==> src/rtl/alu_issue.sv <==
// Issue/writeback stage around an external combinational 8-bit ALU: operand
// read with forwarding, multi-cycle iteration of shift/rotate ops, and writeback.
module alu_issue #(
    parameter int REG_AW = 2
) (
    input  logic              clk,
    input  logic              rst_n,
    input  logic              in_valid,
    output logic              in_ready,
    input  logic [3:0]        in_op,
    input  logic              in_xy,
    input  logic [REG_AW-1:0] in_rd,
    input  logic [REG_AW-1:0] in_rs,
    input  logic              in_imm_en,
    input  logic [7:0]        in_imm,
    input  logic [2:0]        in_cnt,
    output logic [7:0]        alu_a,
    output logic [7:0]        alu_b,
    output logic [3:0]        alu_op,
    output logic              alu_xy,
    output logic              alu_cin,
    input  logic [7:0]        alu_q,
    input  logic              alu_cout,
    output logic              wb_valid,
    output logic [REG_AW-1:0] wb_rd,
    output logic [7:0]        wb_data,
    output logic              wb_carry,
    output logic              carry_flag,
    output logic              zero_flag,
    input  logic [REG_AW-1:0] dbg_addr,
    output logic [7:0]        dbg_data
);

    localparam int NREG = 1 << REG_AW;

    logic [NREG-1:0][7:0] regs_q, regs_d;
    logic                 c_q, c_d;
    logic                 z_q, z_d;
    logic                 e_valid_q, e_valid_d;
    logic [2:0]           e_rem_q, e_rem_d;
    logic [REG_AW-1:0]    e_rd_q, e_rd_d;
    logic [7:0]           alu_a_q, alu_a_d;
    logic [7:0]           alu_b_q, alu_b_d;
    logic [3:0]           alu_op_q, alu_op_d;
    logic                 alu_xy_q, alu_xy_d;
    logic                 alu_cin_q, alu_cin_d;
    logic                 wb_valid_q, wb_valid_d;
    logic [REG_AW-1:0]    wb_rd_q, wb_rd_d;
    logic [7:0]           wb_data_q, wb_data_d;
    logic                 wb_carry_q, wb_carry_d;

    logic                 fwd_s;
    logic                 accept_s;

    // The last execute cycle both completes and frees the slot for a new instruction.
    assign fwd_s    = e_valid_q && (e_rem_q == 3'd0);
    assign in_ready = !e_valid_q || (e_rem_q == 3'd0);
    assign accept_s = in_valid && in_ready;

    // Next-state: iteration/completion of the current instruction, then accept.
    always_comb begin
        regs_d     = regs_q;
        c_d        = c_q;
        z_d        = z_q;
        e_valid_d  = e_valid_q;
        e_rem_d    = e_rem_q;
        e_rd_d     = e_rd_q;
        alu_a_d    = alu_a_q;
        alu_b_d    = alu_b_q;
        alu_op_d   = alu_op_q;
        alu_xy_d   = alu_xy_q;
        alu_cin_d  = alu_cin_q;
        wb_valid_d = 1'b0;
        wb_rd_d    = wb_rd_q;
        wb_data_d  = wb_data_q;
        wb_carry_d = wb_carry_q;

        if (e_valid_q) begin
            if (e_rem_q != 3'd0) begin
                alu_a_d   = alu_q;
                alu_cin_d = alu_cout;
                e_rem_d   = e_rem_q - 3'd1;
            end else begin
                regs_d[e_rd_q] = alu_q;
                c_d            = alu_cout;
                z_d            = (alu_q == 8'h00);
                wb_valid_d     = 1'b1;
                wb_rd_d        = e_rd_q;
                wb_data_d      = alu_q;
                wb_carry_d     = alu_cout;
                e_valid_d      = 1'b0;
            end
        end else begin
            e_valid_d = 1'b0;
        end

        // Operands come from the completing result when it targets the same register.
        if (accept_s) begin
            if (fwd_s && (e_rd_q == in_rd)) begin
                alu_a_d = alu_q;
            end else begin
                alu_a_d = regs_q[in_rd];
            end
            if (in_imm_en) begin
                alu_b_d = in_imm;
            end else if (fwd_s && (e_rd_q == in_rs)) begin
                alu_b_d = alu_q;
            end else begin
                alu_b_d = regs_q[in_rs];
            end
            alu_cin_d = fwd_s ? alu_cout : c_q;
            alu_op_d  = in_op;
            alu_xy_d  = in_xy;
            e_rd_d    = in_rd;
            e_valid_d = 1'b1;
            e_rem_d   = (in_op[3:2] == 2'b11) ? in_cnt : 3'd0;
        end else begin
            e_rd_d = e_rd_d;
        end
    end

    // State registers; reset abandons any in-flight instruction.
    always_ff @(posedge clk or negedge rst_n) begin
        if (!rst_n) begin
            regs_q     <= '0;
            c_q        <= 1'b0;
            z_q        <= 1'b0;
            e_valid_q  <= 1'b0;
            e_rem_q    <= 3'd0;
            e_rd_q     <= '0;
            alu_a_q    <= 8'h00;
            alu_b_q    <= 8'h00;
            alu_op_q   <= 4'h0;
            alu_xy_q   <= 1'b0;
            alu_cin_q  <= 1'b0;
            wb_valid_q <= 1'b0;
            wb_rd_q    <= '0;
            wb_data_q  <= 8'h00;
            wb_carry_q <= 1'b0;
        end else begin
            regs_q     <= regs_d;
            c_q        <= c_d;
            z_q        <= z_d;
            e_valid_q  <= e_valid_d;
            e_rem_q    <= e_rem_d;
            e_rd_q     <= e_rd_d;
            alu_a_q    <= alu_a_d;
            alu_b_q    <= alu_b_d;
            alu_op_q   <= alu_op_d;
            alu_xy_q   <= alu_xy_d;
            alu_cin_q  <= alu_cin_d;
            wb_valid_q <= wb_valid_d;
            wb_rd_q    <= wb_rd_d;
            wb_data_q  <= wb_data_d;
            wb_carry_q <= wb_carry_d;
        end
    end

    assign alu_a      = alu_a_q;
    assign alu_b      = alu_b_q;
    assign alu_op     = alu_op_q;
    assign alu_xy     = alu_xy_q;
    assign alu_cin    = alu_cin_q;
    assign wb_valid   = wb_valid_q;
    assign wb_rd      = wb_rd_q;
    assign wb_data    = wb_data_q;
    assign wb_carry   = wb_carry_q;
    assign carry_flag = c_q;
    assign zero_flag  = z_q;
    assign dbg_data   = regs_q[dbg_addr];

endmodule

==> config.mk <==
export PLATFORM = ihp-sg13g2
export DESIGN_NAME = alu_issue
export DESIGN_NICKNAME = d
export VERILOG_FILES = /design/src/rtl/alu_issue.sv
export SDC_FILE = /design/constraint.sdc
export NUM_CORES = 1
export LEC_CHECK = 0
export BUFFER_PORTS_ARGS = -buffer_cell sg13g2_buf_1
export CORE_MARGIN = 22
export CORE_UTILIZATION = 30
export DETAILED_ROUTE_END_ITERATION = 8
export SLEW_MARGIN = 20
export SYNTH_ARGS = -nofsm -noshare
export SYNTH_HDL_FRONTEND = slang
export SYNTH_SLANG_ARGS = --single-unit
==> constraint.sdc <==
create_clock -name clk -period 2.41 [get_ports clk]
set_input_delay 0.241 -clock clk [delete_from_list [all_inputs] [get_ports clk]]
set_output_delay 0.241 -clock clk [all_outputs]
set_load 0.005 [all_outputs]
# Word-level counts from Yosys, hierarchy flattened
# Cells that the tools add are included.
# W data, S select, Z words.
totals:
  output_inout_bits: 45
  reg_bits: 73
  wordCells: 69
  inputBits: 35
classes:
  eq_ne: 3
  bitwise_logic: 1
  magnitude_cmp: 5
  n_reduce_logical: 14
  n_addsub: 1
  n_mux: 28
ops:
  columns: ["op", "n"]
  rows:
  - ["$mux W8", 10]
  - ["$bmux W8 S2", 3]
  - ["$bwmux W32", 1]
  - ["$demux W8 S2", 1]
  - ["$lt A2 B3 Y1 const B", 4]
  - ["$mux W3", 4]
  - ["$mux W1", 9]
  - ["$logic_not A8 Y1", 1]
  - ["$logic_and A1 B1 Y1", 5]
  - ["$eq A2 B2 Y1", 2]
  - ["$reduce_and A2 Y1", 2]
  - ["$reduce_bool A2 Y1", 2]
  - ["$logic_not A3 Y1", 1]
  - ["$reduce_bool A3 Y1", 1]
  - ["$sub A3 B1 Y3 const B", 1]
  - ["$eq A2 B2 Y1 const B", 1]
  - ["$ge A2 B1 Y1 const B", 1]
  - ["$logic_not A1 Y1", 1]
  - ["$logic_or A1 B1 Y1", 1]
  - ["$not A1 Y1", 1]

# Longest topological paths before layout
# Gate-level depths: netlist of the first run.
logic_depth:
  ltp_word: 5
  depth_mapped: 8

# Least setup slack after synthesis of the first run
# OpenSTA, ideal clock, no wires.
synth_path:
  path_type: "input port to flip-flop"
  from: "input in_rs[1]"
  to: "register alu_b_q[5] (netlist: alu_b[5])"
  setup_ps: 119
  path_buffers: 1
  cell_stages: 5
  t_required_ps: 2291
  path_slack_ps: 1167
  t_arrival_ps: 1124
  path_cell_list: "buf_1 -> xor2_1 -> nor3_2 -> mux2_1 -> a21o_1"
synth_between:
  elab_chain_len: 4
synth_lines:
  columns: ["element", "line", "source"]
  rows:
  - ["from (decl)", "13", "input logic [REG_AW-1:0] in_rs,"]
  - ["$bmux W8 S2 or $eq A2 B2 Y1 (tied branches)", "109, 106", null]
  - ["$mux W8 (implied by the code) or $logic_and A1 B1 Y1 (tied branches)", "109, 106", null]
  - ["$mux W8 (*)", "106", "end else if (fwd_s && (e_rd_q == in_rs)) begin"]
  - ["$mux W8 (*)", "104", "if (in_imm_en) begin"]
  - ["to (signal assigned)", "148", "alu_b_q <= alu_b_d;"]
  - ["to (decl)", "43", "logic [7:0] alu_b_q, alu_b_d;"]
# Every way passes the cells marked *; elsewhere a longest branch is shown, timed or not. The select of a mux whose other input is x is not followed.
# A chain may end at the register's enable or synchronous reset.

# Final worst setup path of the first run
layout_path:
  from: "register e_rem_q[0]"
  to: "register regs_q[8] (netlist bit)"
layout_between:
  elab_chain_len: 3
layout_lines:
  columns: ["element", "line", "source"]
  rows:
  - ["from (decl)", "40", "logic [2:0] e_rem_q, e_rem_d;"]
  - ["from (signal assigned)", "145", "e_rem_q <= e_rem_d;"]
  - ["$reduce_bool A3 Y1", "79", "if (e_rem_q != 3'd0) begin"]
  - ["$not A1 Y1 (no line)", null, null]
  - ["$reduce_and A2 Y1 (no line)", null, null]
  - ["to (signal assigned)", "141", "regs_q <= regs_d;"]
  - ["to (decl)", "36", "logic [NREG-1:0][7:0] regs_q, regs_d;"]
# Every way passes these cells.

==> summary.txt, run 1 <==
Worst setup path
  – Critical Path RT: 2580 ps
  – Crit. End Element: register
  – Critical Path AT: 1650 ps
  – CP max FO: 7
  – Worst Setup Start Kind: register
  – Crit Path Category: reg -> reg

STA
  – FMAX: 675.8 MHz
  – Pins Over Slew Limit: 0
  – Hold Violations, Final: 0
  – Worst slew pin tran: 464.2 ps
  – Final setup margin: 930.2 ps
  – Min Tclk post-route: 1480 ps
  – Endpoints failing setup: 0
  – TNS Setup: 0 ps
  – RSZ-0062 raised after global routing: false
  – Max-Slew Margin vs Limit: 81.49%
  – Skew final: 4.491 ps
  – Fin crit share: 61.40%
  – Max-fanout violation count: 1

CTS
  – Hold_buf cts: 0
  – H-tree depth: 4
  – Post-CTS sizing: 0
  – CTS tree: done
  – CTS buffer count: 17
  – Skew-Pair Late Insertion Delay: 290 ps
  – CTS clk-pin slew, worst paths: 30 ps
  – Clk sinks: 73
  – Max Root-Sink Buffers: 2
  – Post CTS Setup Buffer Count: 0
  – Root buf cell: buf_8

Logic synthesis
  – Post-synthesis sequential area ratio: 53.07%
  – Largest area contributor in the netlist: dfrbpq_1
  – Post-synth net total: 304
  – Mapped Area: 0.006739 mm²
  – Synth warn: 1
  – Syn Inst Count: 269
  – Top-area cell type share of the netlist area: 53.07%
  – Cell variety after synth: 25
  – Largest cells by area after synthesis: dfrbpq_1, mux2_1, mux4_1, a21oi_1, a21o_1
  – FF+latch count, synth: 73
  – Avg Inst Size Synth: 25.05 µm²

Detailed routing
  – Metal2 WL: 7060 µm
  – Vias per Instance: 6.574
  – Post-DRT Antenna Nets: 0
  – DR vias: 2498
  – Drt total wl: 14470 µm
  – Router iterations before antenna repair: 4
  – Initial DRC count: 96
  – Residual DRC count: 0
  – Routed len/inst: 38.07 µm
  – WL Metal3: 7272 µm
  – Metal4 wire length: 132 µm

Layout
  – Synth-to-layout area growth: 20.84%
  – Final #Nets: 410
  – Fraction of layout cells with a size suffix above 1: 5.789%
  – Commonest cells after routing, fill and taps aside: buf_1, mux2_1, dfrbpq_1
  – Final core utilization: 36.88%
  – Commonest non-fill, non-tap cell in the layout: buf_1
  – ANT cells: 0

Placement
  – Port bufs: 79
  – DP Wirelength: 11260 µm
  – GPL Wtd Cong: 0.4979
  – Pre-CTS setup slack: 938.4 ps

Floorplan
  – Die Wd: 193.9 µm
  – # IOs: 80
  – Die H: 193.9 µm
  – # rows: 39
  – Core Area: 0.02208 mm²
  – Initial Util: 30.52%
  – Die area: 0.03759 mm²
  – Tap Cells: 0

GRT
  – Largest net degree at the start of global routing: 17
  – First-pass GRT wire length: 21380 µm
  – GRT Util Overall: 5.369%
  – Grt total ovfl: 0
  – Initial antenna violation count: 0
  – Vias in the first global route: 2839

Power and ir drop
  – Cell leakage power: 0.9328 µW
  – PD cells: 677.7 mW/mm²
  – Peak supply drop: 5857 µV
  – Power Total: 5519 µW

Hold path
  – Hold Crit Class: in -> reg

Outcome
  – Failing checks: max-fanout violations
  – Status: finished with violations

Run
  – # Max-Cap Violations: 0
-- routing by layer --
metal   GRT usage (%)  part of all wire [%]
Metal2          12.27                    49
Metal3          9.490                    50
Metal4              0                  0.91
Metal5              0                     0
-- cell type report --
cell class / instances / area (µm²)
Timing Repair Buffer: 104 / 754.8
Clock buffer: 17 / 749.3
Inverter: 16 / 88.91
Fill cell: 1338 / 13930
Multi-Input combinational cell: 163 / 2936
Clock inverter: 7 / 38.10
Sequential cell: 73 / 3576
-- path summary, 6_finish.rpt --
check                           startpoint          to  slack (ps)  cells past startpoint
worst max-delay path            e_rem_q[0]   regs_q[8]         930                      7
worst min-delay path             in_cnt[2]  e_rem_q[2]         140                      3
worst max register to register  e_rem_q[0]   regs_q[8]         930                      7
worst min register to register   zero_flag   zero_flag         300                      2
max in group asynchronous            rst_n    alu_b[7]        1470                      4
min in group asynchronous            rst_n  regs_q[26]         280                      1
-- metrics by stage --
| stage | hold WS (ps) | std cells | cell area (µm²) |
|---|---|---|---|
| 2_1_floorplan | 284.3 | 269 | 6739 |
| 3_3_place_gp | 294.6 | 356 | 7356 |
| 3_5_place_dp | 295.6 | 356 | 7356 |
| 4_1_cts | 120.7 | 380 | 8143 |
| 5_1_grt | 133.0 | 380 | 8143 |
| 6_report | 142.0 | 380 | 8143 |
-- cells by family (layout without fill, tap and decap cells) --
family                    after synthesis  after routing  synth area share (%)
xor gates and xnor gates                4              4                0.8616
AOI/OAI and AO/OA                      35             35                 5.250
muxes                                  99             99                 33.76
buffers and inverters                  33            144                 3.366
DFF                                    73             73                 53.07
and+or+nand+nor                        25             25                 3.689
-- synth_stat cells --
cell type and n:
nand4_1 3, nand3_1 2, inv_1 15, nand3b_1 2
nand2_1 2, xor2_1 4, nor4_1 2, nor2_1 4
buf_2 4, o21ai_1 7, a21o_1 8, buf_1 12
dfrbpq_1 73, nor3_1 2, inv_2 1, nor3_2 2
buf_4 1, nand2b_1 2, mux4_1 24, mux2_1 75
a21oi_2 1, and2_1 3, a22oi_1 1, nor2_2 1
a21oi_1 18
-- critical path: stages (launching register included) --
cell and delay [ps]:
dfrbpq_1 200, nor2_1 110, nand3b_1 140, inv_2 60, buf_1 160, nand3b_1 320, buf_1 200, mux2_1 160
-- report_power, final --
part	total (µW)	switching (µW)	internal [µW]
sequential	2720	290	2430
clock	1420	415	1000
combinational	1380	560	825
total	5520	1270	4250
-- flip-flops by register name, summed over array words and instances, names as in the netlist --
signal / cells
alu_a: 8
alu_b: 8
alu_cin: 1
alu_op: 4
alu_xy: 1
carry_flag: 1
e_rd_q: 2
e_rem_q: 3
e_valid_q: 1
regs_q: 32
wb_data: 8
wb_rd: 2
wb_valid: 1
zero_flag: 1
Note: power is estimated with default switching activity, not from simulation.
==> run 2, diff against run 1 <==
- ABC_AREA: default -> 1
- clock period: 2.41 -> 1.4 ns (I/O delays scaled with it)
==> run 2 against run 1 <==
Sequential power grew 76%. Via count rose by 53%. Largest cell class unchanged. Global-route usage rose by 0.54 points. The flow still finishes with violations (max-fanout violations). Core utilization decreased by 0.095 points. First-iteration DRC count increased by 86%. Area after synthesis rose by 8.3%.
==> summary.txt, run 2 <==
Power and ir drop
  – Comb power frac: 24.1%
  – Psw: 2609 µW
  – PD cells: 1074 mW/mm²
  – Peak supply drop: 15430 µV
  – Internal Power: 6915 µW
  – Part of the power in registers: 50.3%
  – Cell leakage power: 0.9898 µW
  – Clock Power Share: 25.5%
  – Sw Share: 27.39%

GRT
  – GRT Util Overall: 5.906%
  – First-pass GRT wire length: 26140 µm
  – Grt total ovfl: 0
  – Vias in the first global route: 3800
  – Largest net degree at the start of global routing: 17
  – Initial antenna violation count: 0

Run
  – # Max-Cap Violations: 0

Layout
  – Commonest non-fill, non-tap cell in the layout: nand2_1
  – Largest Register: regs_q
  – Final core utilization: 36.79%
  – ANT cells: 0
  – Max reg flops: 32
  – Synth-to-layout area growth: 21.51%
  – Fraction of layout cells with a size suffix above 1: 5.982%
  – Final #Nets: 682
  – Commonest cells after routing, fill and taps aside: nand2_1, buf_1, dfrbpq_1

STA
  – Pins Over Slew Limit: 0
  – Skew final: 5.254 ps
  – Min Tclk post-route: 1245 ps
  – TNS Setup: 0 ps
  – Hold Violations, Final: 0
  – Endpoints failing setup: 0
  – Max-Slew Margin vs Limit: 89.21%
  – Max-fanout violation count: 1
  – FMAX: 803.1 MHz
  – RSZ-0062 raised after global routing: false
  – Fin crit share: 88.94%
  – Worst slew pin tran: 270.5 ps

Logic synthesis
  – Syn Inst Count: 517
  – Largest area contributor in the netlist: dfrbpq_1
  – Synth warn: 1
  – Avg Inst Size Synth: 14.12 µm²
  – FF+latch count, synth: 73
  – Largest cells by area after synthesis: dfrbpq_1, nand2_1, o21ai_1, a21oi_1, nand3_1
  – Post-synth net total: 552
  – Main flop type after synthesis: dfrbpq_1
  – Mapped Area: 0.007298 mm²
  – Most numerous cell in the Yosys netlist: nand2_1
  – Post-synthesis sequential area ratio: 49.01%
  – Commonest cells post-synth: nand2_1, dfrbpq_1, o21ai_1
  – Top-area cell type share of the netlist area: 49.01%
  – Cell variety after synth: 24

Placement
  – DP Wirelength: 13870 µm
  – GPL Wtd Cong: 0.5210
  – Port bufs: 79

Worst setup path
  – Critical Path RT: 1560 ps
  – Crit Path Category: reg -> reg
  – CP max FO: 7
  – Worst Setup Start Kind: register
  – Worst R2R Setup Slack: 150 ps
  – Critical Path AT: 1400 ps
  – Crit. End Element: register

Floorplan
  – # rows: 41
  – Die area: 0.03999 mm²
  – Initial Util: 30.28%
  – Tap Cells: 0
  – Core Area: 0.02410 mm²
  – Die H: 200.0 µm
  – Die Wd: 200.0 µm
  – # IOs: 80

CTS
  – CTS clk-pin slew, worst paths: 30 ps
  – Post-CTS sizing: 0
  – Post CTS Setup Buffer Count: 0
  – Max Root-Sink Buffers: 2
  – Hold_buf cts: 0
  – H-tree depth: 4
  – Clk sinks: 73
  – CTS tree: done
  – Root buf cell: buf_8
  – CTS buffer count: 17
  – Skew-Pair Late Insertion Delay: 290 ps

Outcome
  – Status: finished with violations
  – Failing checks: max-fanout violations

Detailed routing
  – WL Metal3: 7662 µm
  – Post-DRT Antenna Nets: 0
  – Metal2 WL: 8884 µm
  – Initial DRC count: 179
  – Router iterations before antenna repair: 4
  – DR vias: 3814
  – Metal4 wire length: 743 µm
  – Vias per Instance: 5.850
  – Routed len/inst: 26.52 µm
  – Residual DRC count: 0
  – Drt total wl: 17290 µm

Hold path
  – Hold Crit Class: in -> reg
-- run 2: power groups by stage --
stage,logic (µW),registers [µW],clock network (µW)
global placement,2260,4820,0
floorplan,1560,4610,0
finish,2300,4790,2430
CTS,2320,4810,2470
detailed placement,2290,4820,0
global route,2640,4900,2540
-- run 2: kinds of logic (layout without fill, tap and decap cells) --
kind of cell / count (synthesis) / count (layout) / synth area share (%)
xor gates and xnor gates: 6 / 6 / 1.194
muxes: 5 / 5 / 1.243
DFF: 73 / 73 / 49.01
and+or+nand+nor: 256 / 256 / 27.38
AOI/OAI and AO/OA: 111 / 111 / 14.19
buffers and inverters: 66 / 201 / 6.987
-- run 2: per-layer routing --
metal,GRT usage (%),vias up,part of all wire (%)
Metal5,0,-,0
Metal4,0.1466,0,4.3
Metal3,9.432,92,44
Metal2,14.64,1697,51
Metal1,-,2025,-
-- run 2: worst paths after layout --
check	depth (start not counted)	startpoint	endpoint
max	8	e_rem_q[0]	wb_data[2]
min	3	in_cnt[1]	e_rem_q[1]
max reg2reg	8	e_rem_q[0]	wb_data[2]
min reg2reg	2	alu_cin	alu_cin
max in group asynchronous	3	rst_n	alu_a[0]
min in group asynchronous	1	rst_n	alu_op[0]
-- run 2: final cells by class --
type                            count  area [µm²]
Multi-Input combinational cell    378        3211
Sequential cell                    73        3576
Fill cell                        1597       15240
Clock inverter                      7       38.10
Timing Repair Buffer              142        1092
Clock buffer                       17       749.3
Inverter                           35       199.6
-- run 2: critical path, stage by stage, from the launching register on --
cell and delay (ps):
dfrbpq_1 210, nor2_2 70, nand3_1 50, buf_1 200, buf_1 140, buf_1 160
buf_1 160, nand2_1 80, o21ai_1 50
-- run 2: per-stage QoR --
stage          cells  setup slack (ps)  cell area (µm²)  hold slack, ps  total power (µW)
6_report         652             154.9             8867           26.49              9525
5_1_grt          652             39.89             8867           10.14             10090
4_1_cts          650             118.7             8845           5.887              9592
3_5_place_dp     626             143.7             8058           282.0              7115
3_3_place_gp     626             199.2             8058           281.1              7082
2_1_floorplan    517             431.1             7298           237.0              6168
==> run 3, diff against run 2 <==
- ABC_AREA: 1 -> 0
- CORE_UTILIZATION: 30 -> 40
==> run 3 against run 2 <==
The run still ends with max-fanout violations unresolved. Clock skew is essentially flat. Global-route usage up 0.57 points. Worst hold slack got worse by 9.0 ps. Non-clock buffer count fell by 20. Power fell by 10%.
==> summary.txt, run 3 (synthesized netlist as in run 1, its figures left out) <==
Outcome
  – Status: finished with violations
  – Failing checks: max-fanout violations

GRT
  – Grt total ovfl: 0
  – GR Layer Usage Metal3: 11.36%
  – Metal2 Usage GRT: 14.74%
  – Vias in the first global route: 2897
  – First-pass GRT wire length: 21370 µm
  – Metal4 usage: 0.1646%
  – Largest net degree at the start of global routing: 17
  – Initial antenna violation count: 0
  – GRT Util Overall: 6.474%
  – Gr busiest metal: Metal2

CTS
  – CTS buffer count: 17
  – H-tree depth: 4
  – CTS clk-pin slew, worst paths: 30 ps
  – CTS tree: done
  – Skew-Pair Late Insertion Delay: 340 ps
  – Max Root-Sink Buffers: 2
  – Root buf cell: buf_4
  – Clk sinks: 73
  – Post CTS Setup Buffer Count: 0

STA
  – Worst slew pin tran: 306.7 ps
  – RSZ-0062 raised after global routing: false
  – TNS Setup: 0 ps
  – Min Tclk post-route: 1288 ps
  – Endpoints failing setup: 0
  – Max-Slew Margin vs Limit: 87.77%
  – Fin crit share: 92.03%
  – Skew final: 5.740 ps
  – FMAX: 776.1 MHz
  – Max-fanout violation count: 1
  – Hold Violations, Final: 0
  – Pins Over Slew Limit: 0

Worst setup path
  – Critical Path RT: 1620 ps
  – CP max FO: 8
  – Critical Path AT: 1510 ps
  – Worst Setup Start Kind: register
  – Crit Path Category: reg -> reg
  – Crit. End Element: register

Floorplan
  – Tap Cells: 0
  – Core Area: 0.01666 mm²
  – Initial Util: 40.46%
  – Die area: 0.03020 mm²
  – Die H: 173.8 µm
  – # rows: 34
  – Die Wd: 173.8 µm
  – # IOs: 80

Detailed routing
  – Residual DRC count: 0
  – DR vias: 2625
  – Post-DRT Antenna Nets: 0
  – Initial DRC count: 103
  – Drt total wl: 14230 µm
  – Router iterations before antenna repair: 4
  – Vias per Instance: 6.595
  – Routed len/inst: 35.75 µm

Layout
  – Commonest non-fill, non-tap cell in the layout: buf_1
  – Synth-to-layout area growth: 19.28%
  – Largest Register: regs_q
  – Commonest cells after routing, fill and taps aside: buf_1, mux2_1, dfrbpq_1
  – ANT cells: 0
  – FILL cells: 933
  – Final #Nets: 428
  – Max reg flops: 32
  – Fraction of layout cells with a size suffix above 1: 10.55%

Hold path
  – Hold Crit Class: in -> reg

Run
  – # Max-Cap Violations: 0

Placement
  – GPL Wtd Cong: 0.5599
  – DP Wirelength: 10830 µm
  – Port bufs: 79

Power and ir drop
  – Peak supply drop: 12580 µV
  – PD cells: 1065 mW/mm²
  – Power Total: 8564 µW
  – Cell leakage power: 0.5913 µW
## run 3: cell type report
type | instances | area, µm² | area share (%)
Clock buffer | 17 | 391.9 | 4.876
Multi-Input combinational cell | 163 | 2936 | 36.52
Sequential cell | 73 | 3576 | 44.49
Timing Repair Buffer | 122 | 1007 | 12.53
Inverter | 16 | 88.91 | 1.106
Clock inverter | 7 | 38.10 | 0.4740
## run 3: metal layers
metal / wire (µm) / share of wire (%)
Metal2: 7006 / 49
Metal5: 0 / 0
Metal3: 7029 / 49
Metal4: 193 / 1.4
## run 3: power breakdown
group,total [µW],internal [µW],switching (µW)
combinational,2450,1480,976
clock,1450,876,573
sequential,4660,4170,488
## run 3: stage by stage
stage | instance area, µm² | utilization, % | cells | hold WS (ps) | worst slack, ps
final | 8038 | 48.26 | 398 | 17.46 | 111.6
after detailed placement | 7526 | 45.19 | 369 | 310.1 | 115.6
after global routing | 8038 | 48.26 | 398 | 21.27 | 4.104
after global placement | 7526 | 45.19 | 369 | 292.0 | 148.4
after floorplan | 6739 | - | 269 | 211.9 | 253.5
after CTS | 8038 | 48.26 | 398 | 8.967 | 110.7
## run 3: critical path: stages (launching register included)
cell and delay, ps:
dfrbpq_1 260, inv_1 80, o21ai_1 150, buf_2 170
buf_2 140, buf_2 130, a21oi_1 50, a21oi_1 100
a21o_1 90
## run 3: worst paths after layout
check,from,end,slack [ps],cells past startpoint
worst min register to register,alu_a[7],alu_a[7],310,1
min in group asynchronous,rst_n,regs_q[8],180,1
worst max register to register,e_valid_q,alu_b[7],110,8
max in group asynchronous,rst_n,regs_q[28],840,3
worst max-delay path,e_valid_q,alu_b[7],110,8
worst min-delay path,in_cnt[0],e_rem_q[0],20,3
## run 3: timing repair
action,in CTS,in global routing
hold buffers,5,0
endpoints found under the hold margin,5,0
gates resized for setup,0,0
